==> config.mk <==
export PLATFORM = asap7
export DESIGN_NAME = jtag_reg_ctrl
export DESIGN_NICKNAME = d
export VERILOG_FILES = /design/src/rtl/jtag_reg_ctrl.sv
export SDC_FILE = /design/constraint.sdc
export NUM_CORES = 1
export LEC_CHECK = 0
export ABC_AREA = 1
export BUFFER_PORTS_ARGS = -buffer_cell BUFx2_ASAP7_75t_R
export CORE_AREA = 1 1 13.9 11.6
export CORNER = BC
export DETAILED_ROUTE_END_ITERATION = 6
export DIE_AREA = 0 0 14.9 12.6
export PLACE_DENSITY = 0.81
export RECOVER_POWER = 50
export SLEW_MARGIN = 20
export SYNTH_ARGS = -nofsm -noshare
export SYNTH_HDL_FRONTEND = slang
export SYNTH_SLANG_ARGS = --single-unit
==> constraint.sdc <==
# times in ps, capacitances in fF
create_clock -name JTCK -period 200 [get_ports JTCK]
set_clock_uncertainty 15 [all_clocks]
set_input_delay 10 -clock JTCK [delete_from_list [all_inputs] [get_ports JTCK]]
set_output_delay 10 -clock JTCK [all_outputs]
set_load 1 [all_outputs]
==> src/rtl/jtag_reg_ctrl.sv <==
// jtag_reg_ctrl
//   Command controller behind JTAG user chain 1. Owns the chain's shift
//   register and decodes each updated word {op, addr, data} as NOP, WRITE,
//   READ or STATUS. WRITE/READ are issued on a req/ack register-bank bus in
//   the JTCK domain. Read data and status are returned on the next capture.
//
// Ports
//   JTCK, JRSTN          clock (rising edge), async active-low reset
//   JTDI, JTD1           serial in / serial out (sr[0])
//   JSHIFT, JUPDATE,     shift-DR qualifier, update-DR pulse,
//   JCE1                 chain-1 enable
//   bus_req/we/addr/     request held until ack or timeout, with
//   wdata                direction, address and write data
//   bus_rdata, bus_ack   read data sampled with single-cycle ack
//   busy                 transaction outstanding
//   err                  sticky flags: [0] timeout, [1] overrun
module jtag_reg_ctrl #(
  parameter int unsigned ADDR_W  = 6,
  parameter int unsigned DATA_W  = 24,
  parameter int unsigned TIMEOUT = 255
) (
  input  logic              JTCK,
  input  logic              JRSTN,
  input  logic              JTDI,
  input  logic              JSHIFT,
  input  logic              JUPDATE,
  input  logic              JCE1,
  output logic              JTD1,
  output logic              bus_req,
  output logic              bus_we,
  output logic [ADDR_W-1:0] bus_addr,
  output logic [DATA_W-1:0] bus_wdata,
  input  logic [DATA_W-1:0] bus_rdata,
  input  logic              bus_ack,
  output logic              busy,
  output logic [1:0]        err
);

  localparam int unsigned SR_W = 2 + ADDR_W + DATA_W;
  localparam logic [15:0] TIMEOUT_LAST = 16'(TIMEOUT - 1);

  typedef enum logic {
    IDLE,
    REQ
  } state_t;

  typedef enum logic [1:0] {
    OP_NOP    = 2'b00,
    OP_WRITE  = 2'b01,
    OP_READ   = 2'b10,
    OP_STATUS = 2'b11
  } op_t;

  state_t            state_q, state_d;
  logic [SR_W-1:0]   sr_q;
  logic [15:0]       cnt_q;
  logic [DATA_W-1:0] rdata_q;
  logic [1:0]        err_q;
  logic              we_q;
  logic [ADDR_W-1:0] addr_q;
  logic [DATA_W-1:0] wdata_q;

  op_t               op;
  logic [ADDR_W-1:0] cmd_addr;
  logic [DATA_W-1:0] cmd_data;
  logic              start;
  logic              timeout_hit;
  logic              in_req;

  assign op       = op_t'(sr_q[SR_W-1 -: 2]);
  assign cmd_addr = sr_q[DATA_W +: ADDR_W];
  assign cmd_data = sr_q[DATA_W-1:0];
  assign in_req   = (state_q == REQ);

  always_comb begin
    state_d     = state_q;
    start       = 1'b0;
    timeout_hit = 1'b0;
    unique case (state_q)
      IDLE: begin
        if (JUPDATE && (op == OP_WRITE || op == OP_READ)) begin
          start   = 1'b1;
          state_d = REQ;
        end
      end
      REQ: begin
        // An ack in the final counted cycle takes priority over the timeout.
        if (bus_ack) begin
          state_d = IDLE;
        end else if (cnt_q == TIMEOUT_LAST) begin
          state_d     = IDLE;
          timeout_hit = 1'b1;
        end
      end
      default: state_d = IDLE;
    endcase
  end

  always_ff @(posedge JTCK or negedge JRSTN) begin
    if (!JRSTN) state_q <= IDLE;
    else        state_q <= state_d;
  end

  always_ff @(posedge JTCK or negedge JRSTN) begin
    if (!JRSTN) begin
      sr_q    <= '0;
      cnt_q   <= '0;
      rdata_q <= '0;
      err_q   <= '0;
      we_q    <= 1'b0;
      addr_q  <= '0;
      wdata_q <= '0;
    end else begin
      if (JCE1 && JSHIFT)
        sr_q <= {JTDI, sr_q[SR_W-1:1]};
      else if (JCE1)
        sr_q <= {in_req, |err_q, addr_q, rdata_q};

      if (start) begin
        we_q    <= (op == OP_WRITE);
        addr_q  <= cmd_addr;
        wdata_q <= cmd_data;
        cnt_q   <= '0;
      end else if (in_req) begin
        cnt_q <= cnt_q + 16'd1;
      end

      if (in_req && bus_ack && !we_q)
        rdata_q <= bus_rdata;
      else if (timeout_hit)
        rdata_q <= '1;

      if (!in_req && JUPDATE && op == OP_STATUS) begin
        err_q <= '0;
      end else begin
        if (timeout_hit)
          err_q[0] <= 1'b1;
        if (in_req && JUPDATE)
          err_q[1] <= 1'b1;
      end
    end
  end

  assign JTD1      = sr_q[0];
  assign bus_req   = in_req;
  assign busy      = in_req;
  assign bus_we    = we_q;
  assign bus_addr  = addr_q;
  assign bus_wdata = wdata_q;
  assign err       = err_q;

endmodule
==> qor.txt, run 1 <==
=================================================================================
Result of the run .................................................. complete, no violations
Clock H-tree levels ................................................            3
Areal power density over the cells ................................. 29000 nW/um2
NumNets Final ......................................................          847
Via count of the first global-routing pass .........................         5388
Via density per instance ...........................................         6.32
Antenna cell count .................................................            0
Routability cong. ..................................................        0.542
Critical path buffers and inverters ................................            1
Number of top-level pins ...........................................           67
Top post-synthesis cells by count .................................. DFFASRHQNx1, AO21x1, INVx1
All-Layer GR Usage .................................................        0.104
Height of the die ..................................................      12.6 um
Maximum VDD drop ...................................................    0.00780 V
Worst-Margin Slew ..................................................       263 ps
Count of buffers from port buffering ...............................           66
Main synth FF type .................................................  DFFASRHQNx1
Type of destination of the critical path ...........................         flop
Kind of cell with the highest combined delay on the critical path .. simple AND/OR/NAND/NOR gates
Library cell occupying the most area in the post-synthesis netlist .  DFFASRHQNx1
Setup ws final .....................................................      4.11 ps
Max_cap viols ......................................................            0
Main area contributors after synthesis ............................. DFFASRHQNx1, AO21x1, NOR2x1
Relative slew margins ..............................................        0.179
Worst-Skew Late Latency ............................................        51 ps
Critical Path Source Type ..........................................         flop
Count of unresolved DRC violations after routing ...................            0
Total standard cell area after synthesis ...........................     77.0 um2
Initial core utilization ...........................................        0.584
Power Total ........................................................      2860 uW
Reported leakage power .............................................    0.0447 uW
Sum of M3 wire segment lengths after detailed routing ..............       811 um
Largest net degree at the start of global routing ..................           73
Crit path DAT ......................................................       218 ps
Sequential cell area fraction in the yosys report ..................        0.522
Shortest clock period the worst path allows after layout ...........       196 ps
Iteration-0 DRC count of the detailed router .......................          119
Clock slew seen by the registers of the worst setup and hold paths .        23 ps
Max Slew Vio Count .................................................            0
Area of the die ....................................................      188 um2
Detailed placer's ending HPWL ......................................       983 um
Root buffer cell ...................................................        BUFx4
Placement Setup Slack ..............................................      10.6 ps
Clock buffers created by TritonCTS .................................            9
Wire length after detailed routing .................................      1550 um
Horiz. Die Dim .....................................................      14.9 um
Async SR Flop Fraction .............................................         1.00
Core occupancy in the finished layout ..............................        0.749
Core Footprint .....................................................      132 um2
Finish-stage setup viols ...........................................            0
Achievable Freq ....................................................     5100 MHz
Kind of critical path ..............................................   reg -> reg
First-pass GRT wire length .........................................      2590 um
Final cycle utilization of the critical path .......................        0.979
Number of detailed-routing iterations run before antenna repair ....            4
Synth cell types ...................................................           32
Slowest stage delay, CP ............................................        50 ps
Dominant cell by count in the synthesized netlist ..................  DFFASRHQNx1
Slowest stage cell, crit path ......................................  DFFASRHQNx1
TritonCTS clock tree ...............................................        built
Gr ovfl total ......................................................            0
Average detailed-routed wire length per instance ...................      1.73 um
Total M4 wirelength after detailed routing .........................       166 um
Number of standard-cell rows in the floorplan ......................           38
Share of cells above drive strength 1 ..............................        0.337
Fin Setup TNS ......................................................         0 ps
Number of vias after detailed routing ..............................         5667
Worst Path Max Fanout ..............................................            6
Antenna Violating Nets Remaining ...................................            0
WP data required ...................................................       222 ps
Worst hold slack across all endpoints ..............................      2.58 ps
Syn Inst Count .....................................................          521
Routed M2 length ...................................................       527 um
CTS Buffer Depth ...................................................            2
Per-instance average area after synthesis ..........................    0.148 um2
Cell chain of the critical path .................................... BUFx6f, NOR2x2, NAND2x2, NOR3x1, NAND2x1, AND3x2
Final number of hold-violating endpoints ...........................            0
Class of the most critical hold timing path ........................    in -> reg
Yosys warning total ................................................            1
P&R area growth vs syn .............................................        28.4%
Post-synthesis sequential element count ............................          106
Sinks on the clock net .............................................          106
Uppermost metal layer occupied by signal nets ......................           M5
Area share of the largest cell type after synthesis ................        0.522
=================================================================================
-- cell usage in the layout, fill, tap and decap left out, types with 4 or more instances in the layout --
cell and n:
OA21x2 4, BUFx4 9, BUFx6f 7, AND3x1 10
NOR3x1 5, NAND2x1 27, DFFASRHQNx1 106, NOR2x1 55
OAI21x1 31, NAND3x1 4, AND2x2 31, INVx3 5
AOI21x1 28, TIEHIx1 106, INVx1 71, BUFx2 184
BUFx3 15, AO21x1 97
-- logic make-up after synthesis --
| group | count (synthesis) | synth area share |
|---|---|---|
| DFF | 106 | 0.522 |
| AOI/OAI and AO/OA | 164 | 0.212 |
| xor gates and xnor gates | 1 | 0.00208 |
| buffers and inverters | 103 | 0.0805 |
| other | 1 | 0.000568 |
| and+or+nand+nor | 146 | 0.183 |
-- state kept, by name (all words and copies together), names as in the netlist --
name / flops
bus_req: 1
rdata_q: 24
err: 2
cnt_q: 16
bus_wdata: 24
bus_we: 1
bus_addr: 6
sr_q: 32
-- through the flow --
| stage | cells | cell area [um2] |
|---|---|---|
| after floorplan | 626 | 81.5 |
| after global placement | 758 | 87.8 |
| after detailed placement | 758 | 87.8 |
| after CTS | 891 | 98.2 |
| after global routing | 897 | 98.8 |
| final | 897 | 98.8 |
-- layout make-up --
cell class,instances,area [um2]
clock inverter,5,0.408
tie,106,4.64
tap,76,2.22
multi-input combinational,311,30.6
sequential,106,40.2
clock buffer,11,1.39
timing repair buffer,207,16.0
fill,618,33.1
inverter,75,3.41
-- path summary, 6_finish.rpt --
kind | from | slack, ps | cells past startpoint | end
hold reg to reg | rdata_q[6] | 24 | 1 | rdata_q[6]
setup / recovery | bus_req | 4 | 6 | cnt_q[10]
max in group asynchronous | JRSTN | 19 | 7 | bus_addr[2]
hold / removal | bus_ack | 3 | 7 | err[0]
min in group asynchronous | JRSTN | 46 | 6 | bus_wdata[16]
setup reg to reg | bus_req | 4 | 6 | cnt_q[10]
-- routing by layer --
metal  vias to the layer above  GRT usage
M1                        2139          -
M2                        3064      0.237
M3                         407      0.219
M4                          57     0.0264
M5                           0     0.0290
M6                           0          0
M7                           -          0
-- timing repair --
action | CTS | global route
setup buffers | 0 | 6
hold buffers | 117 | 0
gates resized for setup | 0 | 2
endpoints found under the setup margin | 0 | 16
endpoints found under the hold margin | 172 | 0
-- where the power goes --
part	total (uW)	internal [uW]	switching [uW]
combinational	1070	538	535
clock	463	191	272
sequential	1320	1110	209
total	2860	1840	1020
-- tightest hold or removal path: stages --
cell and delay, ps:
BUFx2 10, BUFx2 13, BUFx2 13, NOR2x1 9, BUFx2 16, INVx1 6, OAI22x1 6
Power figures use the tool's default switching activity.
==> run 2: changes to the inputs <==
--- a/config.mk
+++ b/config.mk
@@ -7,11 +7,12 @@
 export LEC_CHECK = 0
 export ABC_AREA = 1
 export BUFFER_PORTS_ARGS = -buffer_cell BUFx2_ASAP7_75t_R
-export CORE_AREA = 1 1 13.9 11.6
+export CORE_AREA = 1 1 16.7 13.8
 export CORNER = BC
+export CTS_CLUSTER_SIZE = 40
 export DETAILED_ROUTE_END_ITERATION = 6
-export DIE_AREA = 0 0 14.9 12.6
-export PLACE_DENSITY = 0.81
+export DIE_AREA = 0 0 17.7 14.8
+export GPL_TIMING_DRIVEN = 0
 export RECOVER_POWER = 50
 export SLEW_MARGIN = 20
 export SYNTH_ARGS = -nofsm -noshare
==> qor.txt, run 2 (synthesis gave the netlist of run 1 again) <==
=================================================================================
Gr ovfl total ......................................................            0   unchanged
Relative slew margins ..............................................        0.484   +0.305
Slowest stage cell, crit path ......................................  DFFASRHQNx1
Setup slack of the most critical reg-to-reg path ...................         6 ps   +2 ps
Number of standard-cell rows in the floorplan ......................           47   +24%
Number of detailed-routing iterations run before antenna repair ....            4   unchanged
Count of buffers from port buffering ...............................           65   -1.5%
Clock H-tree levels ................................................            3   unchanged
Placement Setup Slack ..............................................     -1.02 ps   -11.6 ps
Top library cells by usage in the layout, fill and taps aside ...... BUFx2, DFFASRHQNx1, TIEHIx1
Max_cap viols ......................................................            0   unchanged
Largest net degree at the start of global routing ..................           47   -36%
Class of the most critical hold timing path ........................    in -> reg
Setup ws final .....................................................      5.82 ps   +1.71 ps
Final number of hold-violating endpoints ...........................            0   unchanged
Average detailed-routed wire length per instance ...................      1.65 um   -4.6%
Number of flip-flops under the largest register name ...............           32   unchanged
Horiz. Die Dim .....................................................      17.7 um   +19%
Finish-stage setup viols ...........................................            0   unchanged
CTS Buffer Depth ...................................................            2   unchanged
Number of vias after detailed routing ..............................         5663   -0.071%
Height of the die ..................................................      14.8 um   +17%
Worst-Margin Slew ..................................................       165 ps   -97.5 ps
Fin Setup TNS ......................................................         0 ps   unchanged
Detailed placer's ending HPWL ......................................      1080 um   +9.6%
Number of top-level pins ...........................................           67   unchanged
Sinks on the clock net .............................................          106   unchanged
Initial core utilization ...........................................        0.387   -0.196
Shortest clock period the worst path allows after layout ...........       194 ps   -1.71 ps
Number of standard cells in the layout, taps in and fillers out ....          941   +4.9%
Via density per instance ...........................................         6.02   -4.7%
Max Slew Vio Count .................................................            0   unchanged
Critical Path Source Type ..........................................         flop
Worst hold slack across all endpoints ..............................      1.63 ps   -0.950 ps
All-Layer GR Usage .................................................       0.0758   -0.0287
Antenna cell count .................................................            0   unchanged
Crit path launch ...................................................     cnt_q[3]
Kind of critical path ..............................................   reg -> reg
WP data required ...................................................       224 ps   +2 ps
Clock buffers created by TritonCTS .................................            9   unchanged
Reported leakage power .............................................    0.0470 uW   +5.1%
Core occupancy in the finished layout ..............................        0.510   -0.239
Maximum VDD drop ...................................................    0.00865 V   +11%
Clock slew seen by the registers of the worst setup and hold paths .        22 ps   about the same
P&R area growth vs syn .............................................        31.8%
Cell chain of the critical path .................................... NOR2x1, AND2x2, NAND2x1, NOR2x1, AOI21x1, BUFx3, AOI21x1, BUFx2
Slowest stage delay, CP ............................................        49 ps   -2 ps
Hold Path Origin ................................................... bus_rdata[3]
Areal power density over the cells ................................. 28600 nW/um2   -1.2%
Achievable Freq ....................................................     5150 MHz   +0.88%
Type of destination of the critical path ...........................         flop
Core Footprint .....................................................      199 um2   +51%
Routability cong. ..................................................        0.541   -0.26%
Worst-Skew Late Latency ............................................        51 ps   about the same
Leading cell type in the layout, fill and taps excluded ............        BUFx2
First-pass GRT wire length .........................................      2560 um   -1.1%
Wire length after detailed routing .................................      1550 um   about the same
NumNets Final ......................................................          874   +3.2%
TritonCTS clock tree ...............................................        built
Iteration-0 DRC count of the detailed router .......................          107   -10%
Worst Path Max Fanout ..............................................            6   unchanged
Unrepaired setup endpoints after global routing ....................           no
Register with the most flip-flops ..................................         sr_q
Worst flop-to-flop path startpoint .................................     cnt_q[3]
Number of placed cells counting well taps ..........................          787   +3.8%
Area of the die ....................................................      262 um2   +40%
Final cycle utilization of the critical path .......................        0.971   -0.00857
Via count of the first global-routing pass .........................         5450   +1.2%
Antenna Violating Nets Remaining ...................................            0   unchanged
Crit path DAT ......................................................       218 ps   about the same
Result of the run .................................................. complete, no violations
Count of unresolved DRC violations after routing ...................            0   unchanged
Root buffer cell ...................................................        BUFx4
Share of cells above drive strength 1 ..............................        0.358   +0.0203
=================================================================================
==> run 2: path summary, 6_finish.rpt <==
check | to | cells after the start
worst min register to register | rdata_q[3] | 1
min in group asynchronous | cnt_q[3] | 6
worst max-delay path | rdata_q[23] | 8
worst max register to register | rdata_q[23] | 8
max in group asynchronous | bus_wdata[14] | 7
worst min-delay path | rdata_q[3] | 7
==> run 2: where the power goes <==
part / total (uW) / internal, uW / switching [uW]
logic: 1120 / 568 / 550
clock network: 473 / 207 / 266
registers: 1310 / 1110 / 196
==> run 2: cell type report <==
| cell class | count | area (um2) |
|---|---|---|
| flip-flops and latches | 106 | 40.2 |
| multi-input cells | 311 | 30.5 |
| fillers | 1058 | 97.3 |
| well taps | 94 | 2.74 |
| clock buffers | 12 | 1.56 |
| plain buffers | 28 | 2.78 |
| tie cells | 106 | 4.64 |
| inverters | 75 | 3.43 |
| repair buffers | 206 | 15.3 |
| clock inverters | 3 | 0.248 |
==> run 2: what timing repair did <==
item                       CTS  global route
hold buffers               120             1
hold endpoints to repair   172             1
pin swaps                    0             2
gates resized for setup      0             1
setup buffers                4            14
setup endpoints to repair   20            22
==> run 2: critical path: cells and delay by family (launching register included) <==
family	cells	cell delay, ps
buffers and inverters	2	35
AO/OA/AOI/OAI	2	29
flip-flops	1	49
AND/OR/NAND/NOR	4	52
==> run 2: metal layers <==
layer,vias up,routed length (um),track usage
M1,2192,-,-
M7,-,0,0
M2,3172,621,0.172
M4,50,119,0.0235
M6,0,0,0
M5,0,53,0.0232
M3,249,755,0.152
==> run 2: metrics by stage <==
stage	cell area, um2	total power (uW)
6_report	101	2900
2_1_floorplan	81.5	2080
3_5_place_dp	89.7	2350
5_1_grt	101	3010
3_3_place_gp	89.0	2340
4_1_cts	101	2900
==> run 3: changes to the inputs <==
==> constraint.sdc (replaced) <==
# times in ps, capacitances in fF
create_clock -name JTCK -period 200 [get_ports JTCK]
set_clock_uncertainty 15 [all_clocks]
set_input_delay 40 -clock JTCK [delete_from_list [all_inputs] [get_ports JTCK]]
set_output_delay 40 -clock JTCK [all_outputs]
set_load 1 [all_outputs]
==> qor.txt, run 3 (synthesis gave the netlist of run 1 again) <==
=================================================================================
Result of the run .................................................. complete, no violations
Gr ovfl total ......................................................            0   unchanged
WP data required ...................................................       225 ps   about the same
Areal power density over the cells ................................. 30100 nW/um2   +5.1%
Placed cell areas ..................................................     89.7 um2   unchanged
Maximum VDD drop ...................................................    0.00862 V   -0.32%
Antenna Violating Nets Remaining ...................................            0   unchanged
Switching component of the power ...................................      1000 uW   -1.1%
Finish-stage setup viols ...........................................            0   unchanged
First-pass GRT wire length .........................................      2440 um   -4.8%
Iteration-0 DRC count of the detailed router .......................          109   +1.9%
Detailed placer's ending HPWL ......................................      1080 um   unchanged
Average detailed-routed wire length per instance ...................      1.75 um   +6.0%
Int Pwr ............................................................      1860 uW   -1.7%
Antenna cell count .................................................            0   unchanged
Number of placed cells counting well taps ..........................          787   unchanged
Wire length after detailed routing .................................      1480 um   -4.3%
Largest net degree at the start of global routing ..................           47   unchanged
Portion of total power attributed to combinational logic ...........        0.376   -0.009
Fin Setup TNS ......................................................         0 ps   unchanged
Worst-Margin Slew ..................................................       186 ps   +21.3 ps
Number of standard-cell rows in the floorplan ......................           47   unchanged
Clock slew seen by the registers of the worst setup and hold paths .        23 ps   about the same
Number of detailed-routing iterations run before antenna repair ....            3   -1
Number of flip-flops under the largest register name ...............           32   unchanged
Count of buffers from port buffering ...............................           65   unchanged
Root buffer cell ...................................................        BUFx4
NumNets Final ......................................................          783   -10%
Height of the die ..................................................      14.8 um   unchanged
Core Footprint .....................................................      199 um2   unchanged
Via density per instance ...........................................         6.15   +2.2%
Clock Power Share ..................................................        0.166   +0.003
Count of unresolved DRC violations after routing ...................            0   unchanged
Max Slew Vio Count .................................................            0   unchanged
Class of the most critical hold timing path ........................    in -> reg
Sinks on the clock net .............................................          106   unchanged
Reported leakage power .............................................    0.0424 uW   -9.7%
Via count of the first global-routing pass .........................         4963   -8.9%
Worst Path Max Fanout ..............................................           10   +4
Register with the most flip-flops ..................................         sr_q
Clock buffers created by TritonCTS .................................            9   unchanged
Critical Path Source Type ..........................................         flop
Final number of hold-violating endpoints ...........................            0   unchanged
Number of top-level pins ...........................................           67   unchanged
Routability cong. ..................................................        0.541   unchanged
TritonCTS clock tree ...............................................        built
Achievable Freq ....................................................     5090 MHz   -1.2%
Number of vias after detailed routing ..............................         5229   -7.7%
Type of destination of the critical path ...........................         flop
Shortest clock period the worst path allows after layout ...........       197 ps   +2.43 ps
Unrepaired setup endpoints after global routing ....................          yes
Horiz. Die Dim .....................................................      17.7 um   unchanged
Relative slew margins ..............................................        0.417   -0.0667
Post-route standard cell area excluding fillers ....................     95.0 um2   -6.3%
Max_cap viols ......................................................            0   unchanged
Crit path DAT ......................................................       221 ps   +4 ps
Leading cell type in the layout, fill and taps excluded ............        BUFx2
Initial core utilization ...........................................        0.387   unchanged
Switching Fraction .................................................        0.350   +0.00133
Clock H-tree levels ................................................            3   unchanged
Final cycle utilization of the critical path .......................        0.983   +0.0121
P&R area growth vs syn .............................................        23.5%
Power Total ........................................................      2860 uW   -1.5%
Number of standard cells in the layout, taps in and fillers out ....          850   -9.7%
Share of cells above drive strength 1 ..............................        0.284   -0.0733
Worst-Skew Late Latency ............................................        50 ps   about the same
Top library cells by usage in the layout, fill and taps aside ...... BUFx2, DFFASRHQNx1, TIEHIx1
Part of the power in registers .....................................        0.459   +0.007
CTS Buffer Depth ...................................................            2   unchanged
Kind of critical path ..............................................   reg -> reg
Area of the die ....................................................      262 um2   unchanged
All-Layer GR Usage .................................................       0.0726   -0.00317
=================================================================================
[run 3: what timing repair did]
action,4_1_cts,5_1_grt
pin swaps,0,3
endpoints found under the setup margin,21,59
hold buffers,32,0
resized for setup,1,6
setup buffers,9,8
hold endpoints to repair,44,0
[run 3: metrics by stage]
stage,util,worst slack (ps),hold WS (ps)
2_1_floorplan,-,17.0,8.10
3_3_place_gp,0.448,0.267,23.1
3_5_place_dp,0.451,-1.02,23.5
4_1_cts,0.476,-0.839,2.60
5_1_grt,0.478,-0.256,1.15
6_report,0.478,3.40,5.10
[run 3: path summary, 6_finish.rpt]
kind                             from     endpoint  slack, ps  cells past startpoint
setup reg to reg              bus_req    cnt_q[10]          3                      8
hold / removal                JUPDATE       err[1]          5                      4
min in group asynchronous       JRSTN     cnt_q[2]         13                      4
setup / recovery              bus_req    cnt_q[10]          3                      8
max in group asynchronous       JRSTN  rdata_q[15]         91                      4
hold reg to reg            rdata_q[3]   rdata_q[3]         24                      1
[run 3: critical path: stages (launching register included)]
cell,delay (ps)
DFFASRHQNx1,46
BUFx6f,17
BUFx3,14
AND2x4,16
AND2x4,16
INVx5,9
BUFx12f,16
AND2x4,14
AND3x2,19
[run 3: routing by layer]
layer  GRT usage  vias to the layer above  share of wire  wire [um]
M1             -                     2009              -          -
M2         0.172                     2903           0.42        619
M3         0.138                      267           0.47        698
M4        0.0228                       48          0.077        114
M5        0.0229                        2          0.034         51
M6             0                        0              0          0
M7             0                        -              0          0
[run 3: power by group through the flow]
| stage | logic, uW | registers (uW) | clock network, uW |
|---|---|---|---|
| 2_1_floorplan | 766 | 1310 | 0 |
| 3_3_place_gp | 999 | 1340 | 0 |
| 3_5_place_dp | 1010 | 1340 | 0 |
| 4_1_cts | 1070 | 1310 | 480 |
| 5_1_grt | 1130 | 1330 | 502 |
| 6_report | 1070 | 1310 | 473 |
[run 3: layout make-up]
type,instances,area [um2]
tie,106,4.64
sequential,106,40.2
inverter,75,3.44
multi-input combinational,311,30.8
fill,1061,104
buffer,27,2.73
timing repair buffer,116,8.72
clock buffer,12,1.56
clock inverter,3,0.248
tap,94,2.74
